**config.mk**
```make
export PLATFORM = asap7
export DESIGN_NAME = traffic_light_monitor
export DESIGN_NICKNAME = d
export VERILOG_FILES = /design/src/rtl/traffic_light_monitor.sv
export SDC_FILE = /design/constraint.sdc
export NUM_CORES = 1
export LEC_CHECK = 0
export BUFFER_PORTS_ARGS = -buffer_cell BUFx4_ASAP7_75t_R
export CORE_MARGIN = 1
export CORE_UTILIZATION = 35
export CORNER = TC
export DETAILED_ROUTE_END_ITERATION = 8
export SLEW_MARGIN = 15
export SYNTH_ARGS = -nofsm -noshare
export SYNTH_HDL_FRONTEND = slang
export SYNTH_SLANG_ARGS = --single-unit
```
**constraint.sdc**
```tcl
# times in ps, capacitances in fF
create_clock -name clk -period 470 [get_ports clk]
set_input_delay 70.5 -clock clk [delete_from_list [all_inputs] [get_ports clk]]
set_output_delay 70.5 -clock clk [all_outputs]
set_load 5 [all_outputs]
```
**src/rtl/traffic_light_monitor.sv**
```systemverilog
// Passive protocol checker for the four-way traffic light buses.
// Tracks the served approach, counts phase/serve lengths and latches the first violation.
module traffic_light_monitor #(
    parameter int unsigned GREEN_MIN     = 4,
    parameter int unsigned GREEN_MAX     = 16,
    parameter int unsigned YELLOW_CYCLES = 2,
    parameter int unsigned CNT_W         = 8
) (
    input  logic             clk,
    input  logic             rst,
    input  logic [1:0]       n_lights,
    input  logic [1:0]       s_lights,
    input  logic [1:0]       e_lights,
    input  logic [1:0]       w_lights,
    input  logic             clr_fault,
    output logic             fault,
    output logic [2:0]       fault_code,
    output logic [1:0]       fault_dir,
    output logic             active_valid,
    output logic [1:0]       active_dir,
    output logic [CNT_W-1:0] phase_cnt,
    output logic [7:0]       serve_count
);

    typedef enum logic [1:0] {ST_ALL_RED, ST_GREEN, ST_YELLOW} state_e;
    typedef enum logic [2:0] {
        F_NONE, F_INVALID, F_CONFLICT, F_ILLEGAL_TRANS,
        F_GREEN_SHORT, F_GREEN_LONG, F_YELLOW_LEN
    } fault_e;

    localparam logic [1:0] RED = 2'b00;
    localparam logic [1:0] YEL = 2'b01;
    localparam logic [1:0] GRN = 2'b10;
    localparam logic [1:0] INV = 2'b11;

    localparam logic [CNT_W-1:0] GREEN_MIN_C = CNT_W'(GREEN_MIN);
    localparam logic [CNT_W-1:0] GREEN_MAX_C = CNT_W'(GREEN_MAX);
    localparam logic [CNT_W-1:0] YELLOW_C    = CNT_W'(YELLOW_CYCLES);
    localparam logic [CNT_W-1:0] CNT_SAT     = '1;

    state_e           state_q, state_d;
    fault_e           fcode_q, fcode_d;
    logic [1:0]       prev_q [4];
    logic [1:0]       prev_d [4];
    logic [1:0]       cur    [4];
    logic [1:0]       adir_q, adir_d, fdir_q, fdir_d;
    logic             avalid_q, avalid_d, fault_q, fault_d;
    logic [CNT_W-1:0] phase_q, phase_d;
    logic [7:0]       serve_q, serve_d;

    logic [2:0]       lit_cnt;
    logic [1:0]       first_lit, inv_dir, ill_dir, idx, a_cur;
    logic             inv_hit, ill_hit, g_short, g_long, y_len, same_phase;
    fault_e           new_code;
    logic [1:0]       new_dir;

    always_comb begin
        cur[0] = n_lights;
        cur[1] = s_lights;
        cur[2] = e_lights;
        cur[3] = w_lights;

        lit_cnt   = '0;
        first_lit = '0;
        inv_hit   = 1'b0;
        inv_dir   = '0;
        ill_hit   = 1'b0;
        ill_dir   = '0;
        idx       = '0;
        // Scan high-to-low so the last match left standing is the lowest index.
        for (int unsigned i = 0; i < 4; i++) begin
            idx = 2'(3 - i);
            prev_d[idx] = cur[idx];
            if (cur[idx] != RED) begin
                lit_cnt   = lit_cnt + 3'd1;
                first_lit = idx;
            end
            if (cur[idx] == INV) begin
                inv_hit = 1'b1;
                inv_dir = idx;
            end
            if ((prev_q[idx] == RED && cur[idx] == YEL) ||
                (prev_q[idx] == YEL && cur[idx] == GRN) ||
                (prev_q[idx] == GRN && cur[idx] == RED)) begin
                ill_hit = 1'b1;
                ill_dir = idx;
            end
        end

        a_cur   = cur[adir_q];
        g_short = (state_q == ST_GREEN) && (a_cur == YEL) && (phase_q < GREEN_MIN_C);
        g_long  = (state_q == ST_GREEN) && (a_cur == GRN) && (phase_q == GREEN_MAX_C);
        y_len   = (state_q == ST_YELLOW) &&
                  (((a_cur == RED) && (phase_q != YELLOW_C)) ||
                   ((a_cur == YEL) && (phase_q == YELLOW_C)));

        new_code = F_NONE;
        new_dir  = '0;
        if (inv_hit) begin
            new_code = F_INVALID;
            new_dir  = inv_dir;
        end else if (lit_cnt > 3'd1) begin
            new_code = F_CONFLICT;
            new_dir  = first_lit;
        end else if (ill_hit) begin
            new_code = F_ILLEGAL_TRANS;
            new_dir  = ill_dir;
        end else if (g_short) begin
            new_code = F_GREEN_SHORT;
            new_dir  = adir_q;
        end else if (g_long) begin
            new_code = F_GREEN_LONG;
            new_dir  = adir_q;
        end else if (y_len) begin
            new_code = F_YELLOW_LEN;
            new_dir  = adir_q;
        end

        // The FSM always resyncs to whatever a lone lit approach shows.
        state_d = ST_ALL_RED;
        if (lit_cnt == 3'd1) begin
            if (cur[first_lit] == GRN) begin
                state_d = ST_GREEN;
            end else if (cur[first_lit] == YEL) begin
                state_d = ST_YELLOW;
            end
        end

        avalid_d   = (lit_cnt == 3'd1);
        adir_d     = avalid_d ? first_lit : adir_q;
        same_phase = (state_d == state_q) && ((state_q == ST_ALL_RED) || (first_lit == adir_q));
        if (!same_phase) begin
            phase_d = CNT_W'(1);
        end else if (phase_q == CNT_SAT) begin
            phase_d = phase_q;
        end else begin
            phase_d = phase_q + CNT_W'(1);
        end
        serve_d = serve_q + 8'((state_q == ST_YELLOW) && (a_cur == RED));

        fault_d = fault_q;
        fcode_d = fcode_q;
        fdir_d  = fdir_q;
        if (clr_fault) begin
            fault_d = 1'b0;
            fcode_d = F_NONE;
            fdir_d  = '0;
        end
        if ((new_code != F_NONE) && !fault_d) begin
            fault_d = 1'b1;
            fcode_d = new_code;
            fdir_d  = new_dir;
        end
    end

    always_ff @(posedge clk or negedge rst) begin
        if (!rst) begin
            state_q  <= ST_ALL_RED;
            fcode_q  <= F_NONE;
            fault_q  <= 1'b0;
            fdir_q   <= '0;
            adir_q   <= '0;
            avalid_q <= 1'b0;
            phase_q  <= '0;
            serve_q  <= '0;
            for (int unsigned i = 0; i < 4; i++) begin
                prev_q[i] <= RED;
            end
        end else begin
            state_q  <= state_d;
            fcode_q  <= fcode_d;
            fault_q  <= fault_d;
            fdir_q   <= fdir_d;
            adir_q   <= adir_d;
            avalid_q <= avalid_d;
            phase_q  <= phase_d;
            serve_q  <= serve_d;
            for (int unsigned i = 0; i < 4; i++) begin
                prev_q[i] <= prev_d[i];
            end
        end
    end

    assign fault        = fault_q;
    assign fault_code   = fcode_q;
    assign fault_dir    = fdir_q;
    assign active_valid = avalid_q;
    assign active_dir   = adir_q;
    assign phase_cnt    = phase_q;
    assign serve_count  = serve_q;

endmodule
```
==> flow_summary_export.csv, run 1 <==
group,metric,value,unit
run_status,outcome,"finished clean",
clock_tree,clockBufferDepth,2,
floorplanning,core_area,90.8,um2
sta,slew_headroom,73.6,%
yosys,syn_area,32.7,um2
yosys,synth_warnings,1,
clock_tree,cts_root_buf,"BUFx2",
pwr,power,259,uW
route,antenna_left,0,
critical_path,critical_path_class,"reg2reg",
route,via_per_inst,6.09,
pwr,swShare,39.8,%
yosys,synth_top_area_share,40.5,%
clock_tree,insertion_delay,54,ps
cells_and_area,area_growth,20.9,%
critical_path,rrSetupSlack,98,ps
grt,grt.total_usage,5.63,%
floorplanning,fp-row-count,35,
sta,setup_tns,0,ps
route,drcViolationCount,0,
route,first_iter_violations,62,
cells_and_area,fin_cells,373,
yosys,synthCells,235,
cells_and_area,drive_gt1_share,35.3,%
sta,max_freq,2.69,GHz
pwr,power_switching,103,uW
critical_path,r2r-start,"active_dir[1]",
worst_hold_path,hold_path.class,"in2reg",
placed_design,dp_cells,365,
yosys,yosysTopAreaCell,"DFFASRHQNx1",
placed_design,dp_hpwl,471,um
sta,maxSlewViolCount,0,
sta,rsz0062_at_grt,"false",
sta,period_minus_slack,372,ps
placed_design,place.gp.congestion,0.519,
grt,grt_pass1_wl,992,um
critical_path,crit_fanout,9,
pwr,p_int,156,uW
floorplanning,die-width,11.7,um
route,wl_per_cell,1.62,um
grt,first_global_vias,2149,
floorplanning,dieHeight,11.7,um
yosys,syn_avg_cell_area,0.139,um2
yosys,ys_top_cells_by_area,"DFFASRHQNx1, XNOR2x2, INVx1, OA21x2, OR2x2",
cells_and_area,final_area,39.6,um2
critical_path,required,508,ps
sta,period_share,79.2,%
worst_hold_path,holdPathStages,1,
yosys,netlist_top_cells_count,"INVx1, DFFASRHQNx1, XNOR2x2",
sta,finClkSkew,5.15,ps
pwr,p_comb_share,42.0,%
grt,grt_max_degree,36,
grt,grt-ovfl-total,0,
yosys,ys_types,34,
pwr,power_density,6550,nW/um2
route,first_pass_iters,2,
yosys,synth-async-reset-ratio,100,%
clock_tree,clock_sinks,35,
clock_tree,holdBufCountCts,0,
yosys,ys_seq_area_share,40.5,%
critical_path,endpoint_kind,"flip-flop",
worst_hold_path,hold_start,"w_lights[0]",
cells_and_area,fillers,499,
pwr,clockPowerShare,21.0,%
sta,tightest_slew,84.3,ps
route,routed-wl-m4,44,um
critical_path,critPathLaunchType,"flip-flop",
clock_tree,cts-resized-gates,0,
critical_path,reg2regPathDepth,7,
pwr,ir_drop,0.00280,V
cells_and_area,nets,313,
pwr,seq_power_share,37.0,%
sta,finalHoldViolCount,0,
pwr,p_leak,0.0288,uW
cells_and_area,diodes,0,
placed_design,portBuffers,35,
route,wl_m3,282,um
flow_run,maxCapViolCount,0,
floorplanning,die-area,136,um2
sta,fin_hold_ws,24.4,ps
route,wirelength_m2,261,um
floorplanning,io_pins,36,
critical_path,worst_ep_arrival_time,410,ps
floorplanning,initial_core_util,36.0,%
clock_tree,htree_num_levels,2,
clock_tree,cts_tree,"built",
route,routed_wl,604,um
clock_tree,clk_pin_slew,34,ps
yosys,yosysMostFrequentCell,"INVx1",
yosys,ys.flop_type,"DFFASRHQNx1",
clock_tree,cts_setup_buffers,0,
critical_path,rr_endpoint,"fault_dir[0]",
clock_tree,numCtsBuffers,5,
route,vias,2272,
yosys,synth_seq_cells,35,
placed_design,place_area,38.8,um2
worst_hold_path,min_to,"prev_q[0]",
sta,setup_viol,0,
## layer usage
| metal | share of wire, % | GRT usage, % | vias up |
|---|---|---|---|
| M1 | - | - | 898 |
| M2 | 43 | 13.3 | 1280 |
| M6 | 0 | 0 | 0 |
| M5 | 2.5 | 1.47 | 0 |
| M3 | 47 | 10.7 | 75 |
| M4 | 7.3 | 2.16 | 19 |
| M7 | 0 | 0 | - |
## power groups by stage
stage	sequential [uW]	clock (uW)	combinational, uW
floorplan	96.0	0	82.2
global placement	98.3	0	109
detailed placement	98.4	0	109
CTS	96.0	55.7	110
global route	97.1	58.5	114
finish	95.9	54.5	109
## how the worst max path moves through the flow
stage | depth (start not counted) | from | end | slack (ps)
floorplan | 8 | active_dir[0] | fault_dir[0] | 92
global placement | 7 | active_dir[1] | fault_dir[0] | 94
finish | 7 | active_dir[1] | fault_dir[0] | 98
CTS | 7 | active_dir[1] | fault_dir[0] | 98
global route | 7 | active_dir[1] | fault_code[2] | 87
detailed placement | 7 | n_lights[0] | fault_dir[0] | 95
## cell usage in the layout (no fill, tap or decap), types with 3 or more instances in the layout
master	n
INVx1	41
DFFASRHQNx1	35
TIEHIx1	35
BUFx4	35
XNOR2x2	14
OR2x2	12
OA21x2	11
NAND2x1	11
OR3x1	11
AND3x1	9
AND2x2	8
OAI21x1	8
OR4x1	8
NOR2x1	8
AO21x1	8
OA211x2	7
BUFx2	6
OA22x2	4
AND5x1	3
AND4x1	3
AO32x1	3
## flip-flops by register name, indices dropped and copies added (netlist names)
| register | cells |
|---|---|
| active_dir | 2 |
| active_valid | 1 |
| fault | 1 |
| fault_code | 3 |
| fault_dir | 2 |
| phase_cnt | 8 |
| prev_q | 8 |
| serve_count | 8 |
| state_q | 2 |
## final cells by class
| type | instances | area, um2 | area share (%) |
|---|---|---|---|
| clock inverter | 1 | 0.0875 | 0.221 |
| timing repair buffer | 35 | 3.57 | 9.03 |
| multi-input combinational | 149 | 16.6 | 42.0 |
| tie | 35 | 1.53 | 3.87 |
| inverter | 41 | 1.79 | 4.53 |
| sequential | 35 | 13.3 | 33.5 |
| tap | 70 | 2.04 | 5.16 |
| clock buffer | 7 | 0.642 | 1.62 |
## stage by stage
step                      utilization, %  setup WS, ps
after CTS                           43.6          98.1
after global routing                43.6          86.9
after global placement              42.8          94.2
final                               43.6          97.7
after detailed placement            42.8          94.9
after floorplan                        -          91.6
## worst max-delay path, cell delays in order, from the launching register on
cell	delay, ps
DFFASRHQNx1	96
INVx1	44
AO211x2	35
OA211x2	41
AO32x1	37
OR4x1	52
AO21x1	34
OAI22x1	15
## cell families after synthesis
| logic type | Yosys count | share of synthesized area (%) |
|---|---|---|
| buffers and inverters | 50 | 8.51 |
| other | 1 | 0.134 |
| AO/OA/AOI/OAI | 53 | 20.0 |
| XOR/XNOR | 16 | 7.84 |
| flip-flops | 35 | 40.5 |
| AND/OR/NAND/NOR | 80 | 23.0 |
(Power assumes the default switching activity.)
==> run 2: changes to the inputs <==
==> constraint.sdc (replaced) <==
# times in ps, capacitances in fF
create_clock -name clk -period 360 [get_ports clk]
set_input_delay 54 -clock clk [delete_from_list [all_inputs] [get_ports clk]]
set_output_delay 54 -clock clk [all_outputs]
set_load 5 [all_outputs]
==> run 2 against run 1 <==
  * Die area is the same
  * Combinational power grew 42%
  * First-iteration DRC count shrank 8.1%
  * Critical path depth is the same
  * Utilization grew 1.1 points
  * Register-to-register slack lost 87 ps
  * Sequential share of layout area shrank 0.80 points
  * Fmax grew 6.6%
  * Highest routed layer unchanged
  * Cell area grew 2.4%
  * Worst setup slack lost 87 ps
  * Clock power grew 3.9%
  * Wire length grew 0.17%
==> flow_summary_export.csv, run 2 (same netlist as run 1, synthesis figures left out) <==
group,metric,value,unit
run_status,outcome,"finished clean",
clock_tree,htree_num_levels,2,
sta,slew_headroom,74.0,%
placed_design,dp_hpwl,479,um
clock_tree,numCtsBuffers,5,
critical_path,required,393,ps
route,antenna_left,0,
cells_and_area,diodes,0,
floorplanning,die-width,11.7,um
clock_tree,insertion_delay,54,ps
placed_design,portBuffers,35,
pwr,power,333,uW
floorplanning,die-area,136,um2
sta,finalHoldViolCount,0,
grt,grt_max_degree,36,
grt,grt-ovfl-total,0,
critical_path,cp_num_buf_inv,0,
cells_and_area,drive_gt1_share,38.4,%
critical_path,worst_ep_arrival_time,382,ps
cells_and_area,nets,326,
cells_and_area,multi_input_area,16.6,um2
floorplanning,fp-row-count,35,
sta,tightest_slew,83.3,ps
floorplanning,dieHeight,11.7,um
route,first_iter_violations,57,
sta,finClkSkew,6.66,ps
critical_path,crit_chain,"AND2x2 > AO211x2 > OA211x2 > AO32x1 > OR4x1 > AO21x1 > OAI22x1",
sta,setup_viol,0,
pwr,clockPowerShare,17.0,%
cells_and_area,mostFrequentLayoutCell,"INVx1",
placed_design,place.gp.congestion,0.521,
critical_path,critPathLaunchType,"flip-flop",
pwr,swShare,40.6,%
pwr,power_density,8220,nW/um2
clock_tree,clockBufferDepth,2,
pwr,ir_drop,0.00337,V
sta,fin_hold_ws,7.06,ps
floorplanning,core_area,90.8,um2
cells_and_area,register_area,13.3,um2
grt,first_global_vias,2222,
sta,maxSlewViolCount,0,
cells_and_area,area_growth,23.8,%
route,drcViolationCount,0,
cells_and_area,fillers,486,
route,routed_wl,605,um
critical_path,slowest_delay,92,ps
route,wl_per_cell,1.57,um
flow_run,maxCapViolCount,0,
grt,grt.total_usage,5.78,%
route,vias,2325,
clock_tree,clock_sinks,35,
route,first_pass_iters,3,
pwr,p_leak,0.0307,uW
grt,grt_pass1_wl,1020,um
floorplanning,initial_core_util,36.0,%
cells_and_area,mostFrequentLayoutCells,"INVx1, DFFASRHQNx1, TIEHIx1, BUFx4, XNOR2x2",
critical_path,crit_slowest_cell,"DFFASRHQNx1",
pwr,p_comb_share,46.6,%
sta,period_minus_slack,349,ps
floorplanning,io_pins,36,
clock_tree,clk_pin_slew,37,ps
critical_path,rrSetupSlack,11,ps
sta,setup_tns,0,ps
clock_tree,cts_tree,"built",
worst_hold_path,hold_path.class,"in2async",
route,via_per_inst,6.04,
critical_path,critical_path_class,"reg2reg",
clock_tree,cts_root_buf,"BUFx2",
pwr,p_int,198,uW
critical_path,crit_fanout,8,
critical_path,endpoint_kind,"flip-flop",
sta,max_freq,2.86,GHz
sta,rsz0062_at_grt,"false",
critical_path,crit_family,"compound AO/OA/AOI/OAI gates",
pwr,seq_power_share,36.4,%
pwr,power_switching,135,uW
sta,period_share,97.0,%
==> run 2: layout make-up <==
class                      count  share of cell area, %
sequential                    35                   32.7
tap                           70                   5.04
multi-input combinational    149                   41.0
clock buffer                   5                  0.899
inverter                      41                   4.50
clock inverter                 2                  0.396
timing repair buffer          48                   11.6
tie                           35                   3.78
==> run 2: repair_timing <==
| item | in CTS | in global routing |
|---|---|---|
| hold buffers | 0 | 0 |
| gates resized for setup | 0 | 1 |
| endpoints found under the hold margin | 0 | 0 |
| setup buffers | 0 | 1 |
| setup endpoints to repair | 0 | 3 |
==> run 2: power groups by stage <==
stage	clock, uW	combinational (uW)	sequential [uW]
finish	56.6	155	121
global route	62.0	163	123
CTS	58.9	157	121
detailed placement	0	156	125
global placement	0	156	124
floorplan	0	108	126
==> run 2: worst paths after layout <==
check	start	cells after the start	to
setup / recovery	active_dir[1]	7	fault_dir[0]
hold / removal	rst	1	phase_cnt[6]
setup reg to reg	active_dir[1]	7	fault_dir[0]
hold reg to reg	fault_code[2]	1	fault_code[2]
max in group asynchronous	rst	1	prev_q[0]
min in group clk	e_lights[1]	1	prev_q[3]
==> run 2: metal layers <==
layer	up-vias	part of all wire, %	track usage, %	wire length, um
M7	-	0	0	0
M6	0	0	0	0
M5	0	2.3	1.44	14
M4	17	9.3	2.45	56
M3	102	48	11.6	291
M2	1283	40	12.7	243
M1	923	-	-	-
==> run 2: worst reg2reg max path, stage by stage, from the launching register on <==
cell	delay, ps
DFFASRHQNx1	92
AND2x2	34
AO211x2	27
OA211x2	41
AO32x1	35
OR4x1	52
AO21x1	35
OAI22x1	15
==> run 2: metrics by stage <==
stage	area (um2)	util [%]	instances	worst slack, ps
2_1_floorplan	34.2	-	269	0.0713
5_1_grt	40.5	44.6	385	0.740
3_5_place_dp	39.9	43.9	377	5.21
6_report	40.5	44.6	385	10.9
3_3_place_gp	39.9	43.9	377	10.3
4_1_cts	40.4	44.5	384	4.73
==> run 3: changes to the inputs <==
--- a/config.mk
+++ b/config.mk
@@ -6,10 +6,14 @@
 export NUM_CORES = 1
 export LEC_CHECK = 0
 export BUFFER_PORTS_ARGS = -buffer_cell BUFx4_ASAP7_75t_R
+export CELL_PAD_IN_SITES_DETAIL_PLACEMENT = 1
+export CELL_PAD_IN_SITES_GLOBAL_PLACEMENT = 1
 export CORE_MARGIN = 1
 export CORE_UTILIZATION = 35
 export CORNER = TC
 export DETAILED_ROUTE_END_ITERATION = 8
+export HOLD_SLACK_MARGIN = 6.0
+export PLACE_DENSITY_LB_ADDON = 0.1
 export SLEW_MARGIN = 15
 export SYNTH_ARGS = -nofsm -noshare
 export SYNTH_HDL_FRONTEND = slang
==> run 3 against run 2 <==
  * Sequential cell count stayed put
  * Die area stayed put
  * Register-to-register slack better by 2 ps
  * Largest power group unchanged
==> flow_summary_export.csv, run 3 (same netlist as run 1, synthesis figures left out) <==
group,metric,value,unit
sta,period_minus_slack,347,ps
critical_path,endpoint_kind,"flip-flop",
sta,tightest_slew,91.6,ps
clock_tree,clock_sinks,35,
critical_path,critPathLaunchType,"flip-flop",
sta,slew_headroom,71.4,%
sta,period_share,96.4,%
cells_and_area,mostFrequentLayoutCells,"INVx1, DFFASRHQNx1, TIEHIx1, BUFx4",
critical_path,crit_family,"compound AO/OA/AOI/OAI gates",
grt,use_m2,14.0,%
route,drcViolationCount,0,
sta,fin_ws,12.9,ps
critical_path,cp_num_buf_inv,1,
clock_tree,clk_pin_slew,35,ps
critical_path,rrSetupSlack,13,ps
route,via_per_inst,6.07,
cells_and_area,area_growth,26.6,%
placed_design,post-place-ws,-4.76,ps
placed_design,dp_cells,376,
pwr,power_density,8440,nW/um2
clock_tree,cts_root_buf,"BUFx2",
sta,setup_viol,0,
route,antenna_left,0,
cells_and_area,nets,335,
pwr,ir_drop,0.00249,V
grt,grt_pass1_wl,1120,um
critical_path,worst_ep_arrival_time,382,ps
floorplanning,die-area,136,um2
grt,first_global_vias,2420,
clock_tree,cts_tree,"built",
flow_run,maxCapViolCount,0,
route,vias,2396,
route,first_iter_violations,49,
sta,max_freq,2.88,GHz
cells_and_area,diodes,0,
critical_path,slowest_delay,78,ps
grt,use_m4,2.34,%
placed_design,portBuffers,35,
cells_and_area,fin_cells,395,
grt,grt.total_usage,6.32,%
clock_tree,clockBufferDepth,2,
floorplanning,dieHeight,11.7,um
floorplanning,die-width,11.7,um
route,first_pass_iters,3,
critical_path,crit_slowest_cell,"DFFASRHQNx1",
clock_tree,htree_num_levels,2,
critical_path,crit_fanout,5,
critical_path,r2r-start,"active_dir[1]",
grt,busiest_layer,"M2",
critical_path,rr_endpoint,"fault_dir[0]",
grt,grt-ovfl-total,0,
route,wl_per_cell,1.70,um
cells_and_area,mostFrequentLayoutCell,"INVx1",
critical_path,cp_common_cell,"OA211x2",
floorplanning,core_area,90.8,um2
placed_design,dp_hpwl,522,um
worst_hold_path,hold_path.class,"in2async",
sta,maxSlewViolCount,0,
sta,rsz0062_at_grt,"false",
route,routed_wl,672,um
floorplanning,initial_core_util,36.0,%
grt,grtUsagem3,12.6,%
clock_tree,insertion_delay,55,ps
floorplanning,io_pins,36,
critical_path,critical_path_class,"reg2reg",
grt,grt_max_degree,36,
placed_design,place.gp.congestion,0.543,
sta,setup_tns,0,ps
cells_and_area,drive_gt1_share,40.3,%
critical_path,reg2regPathDepth,8,
run_status,outcome,"finished clean",
placed_design,place_area,39.8,um2
sta,finClkSkew,5.79,ps
cells_and_area,fillers,609,
critical_path,crit_chain,"BUFx6f > NAND2x1 > OA211x2 > OA211x2 > AO32x1 > OR4x1 > AO21x1 > OAI22x1",
cells_and_area,final_area,41.5,um2
pwr,p_leak,0.0317,uW
sta,finalHoldViolCount,0,
clock_tree,numCtsBuffers,5,
critical_path,required,394,ps
floorplanning,fp-row-count,35,
==> run 3: report_power, final <==
part	internal [uW]	switching [uW]
clock	26.6	43.2
sequential	106	15.6
combinational	76.2	82.0
total	209	141
==> run 3: timing repair <==
item	in CTS	in global routing
resized for setup	0	1
setup endpoints to repair	3	2
setup buffers	1	1
pin swaps	0	1
hold buffers	4	5
endpoints found under the hold margin	4	8
==> run 3: worst max-delay path by stage <==
stage / startpoint / to / cells past startpoint
2_1_floorplan: active_dir[0] / fault_dir[0] / 8
3_3_place_gp: active_dir[1] / fault_dir[0] / 7
3_5_place_dp: active_dir[1] / fault_dir[0] / 7
4_1_cts: active_dir[1] / fault_dir[0] / 9
5_1_grt: active_dir[1] / fault_dir[0] / 8
6_report: active_dir[1] / fault_dir[0] / 8
==> run 3: per-layer routing <==
metal / vias to the layer above / wire length (um)
M1: 942 / -
M2: 1357 / 287
M5: 0 / 21
M3: 72 / 326
M7: - / 0
M4: 25 / 38
M6: 0 / 0
==> run 3: cell type report <==
class                   count  area (um2)  area share, %
inverters                  41        1.81           4.36
tie cells                  35        1.53           3.69
well taps                  70        2.04           4.92
clock inverters             2       0.190          0.457
flip-flops and latches     35        13.3           32.0
multi-input cells         149        16.7           40.2
clock buffers               6       0.539           1.30
repair buffers             57        5.42           13.1
==> run 3: per-stage QoR <==
stage | utilization, % | total power [uW] | hold slack [ps]
6_report | 45.6 | 350 | 22.7
5_1_grt | 45.6 | 364 | 19.5
3_5_place_dp | 43.8 | 283 | 58.0
2_1_floorplan | - | 233 | 32.8
4_1_cts | 45.1 | 352 | 7.17
3_3_place_gp | 43.8 | 281 | 57.5
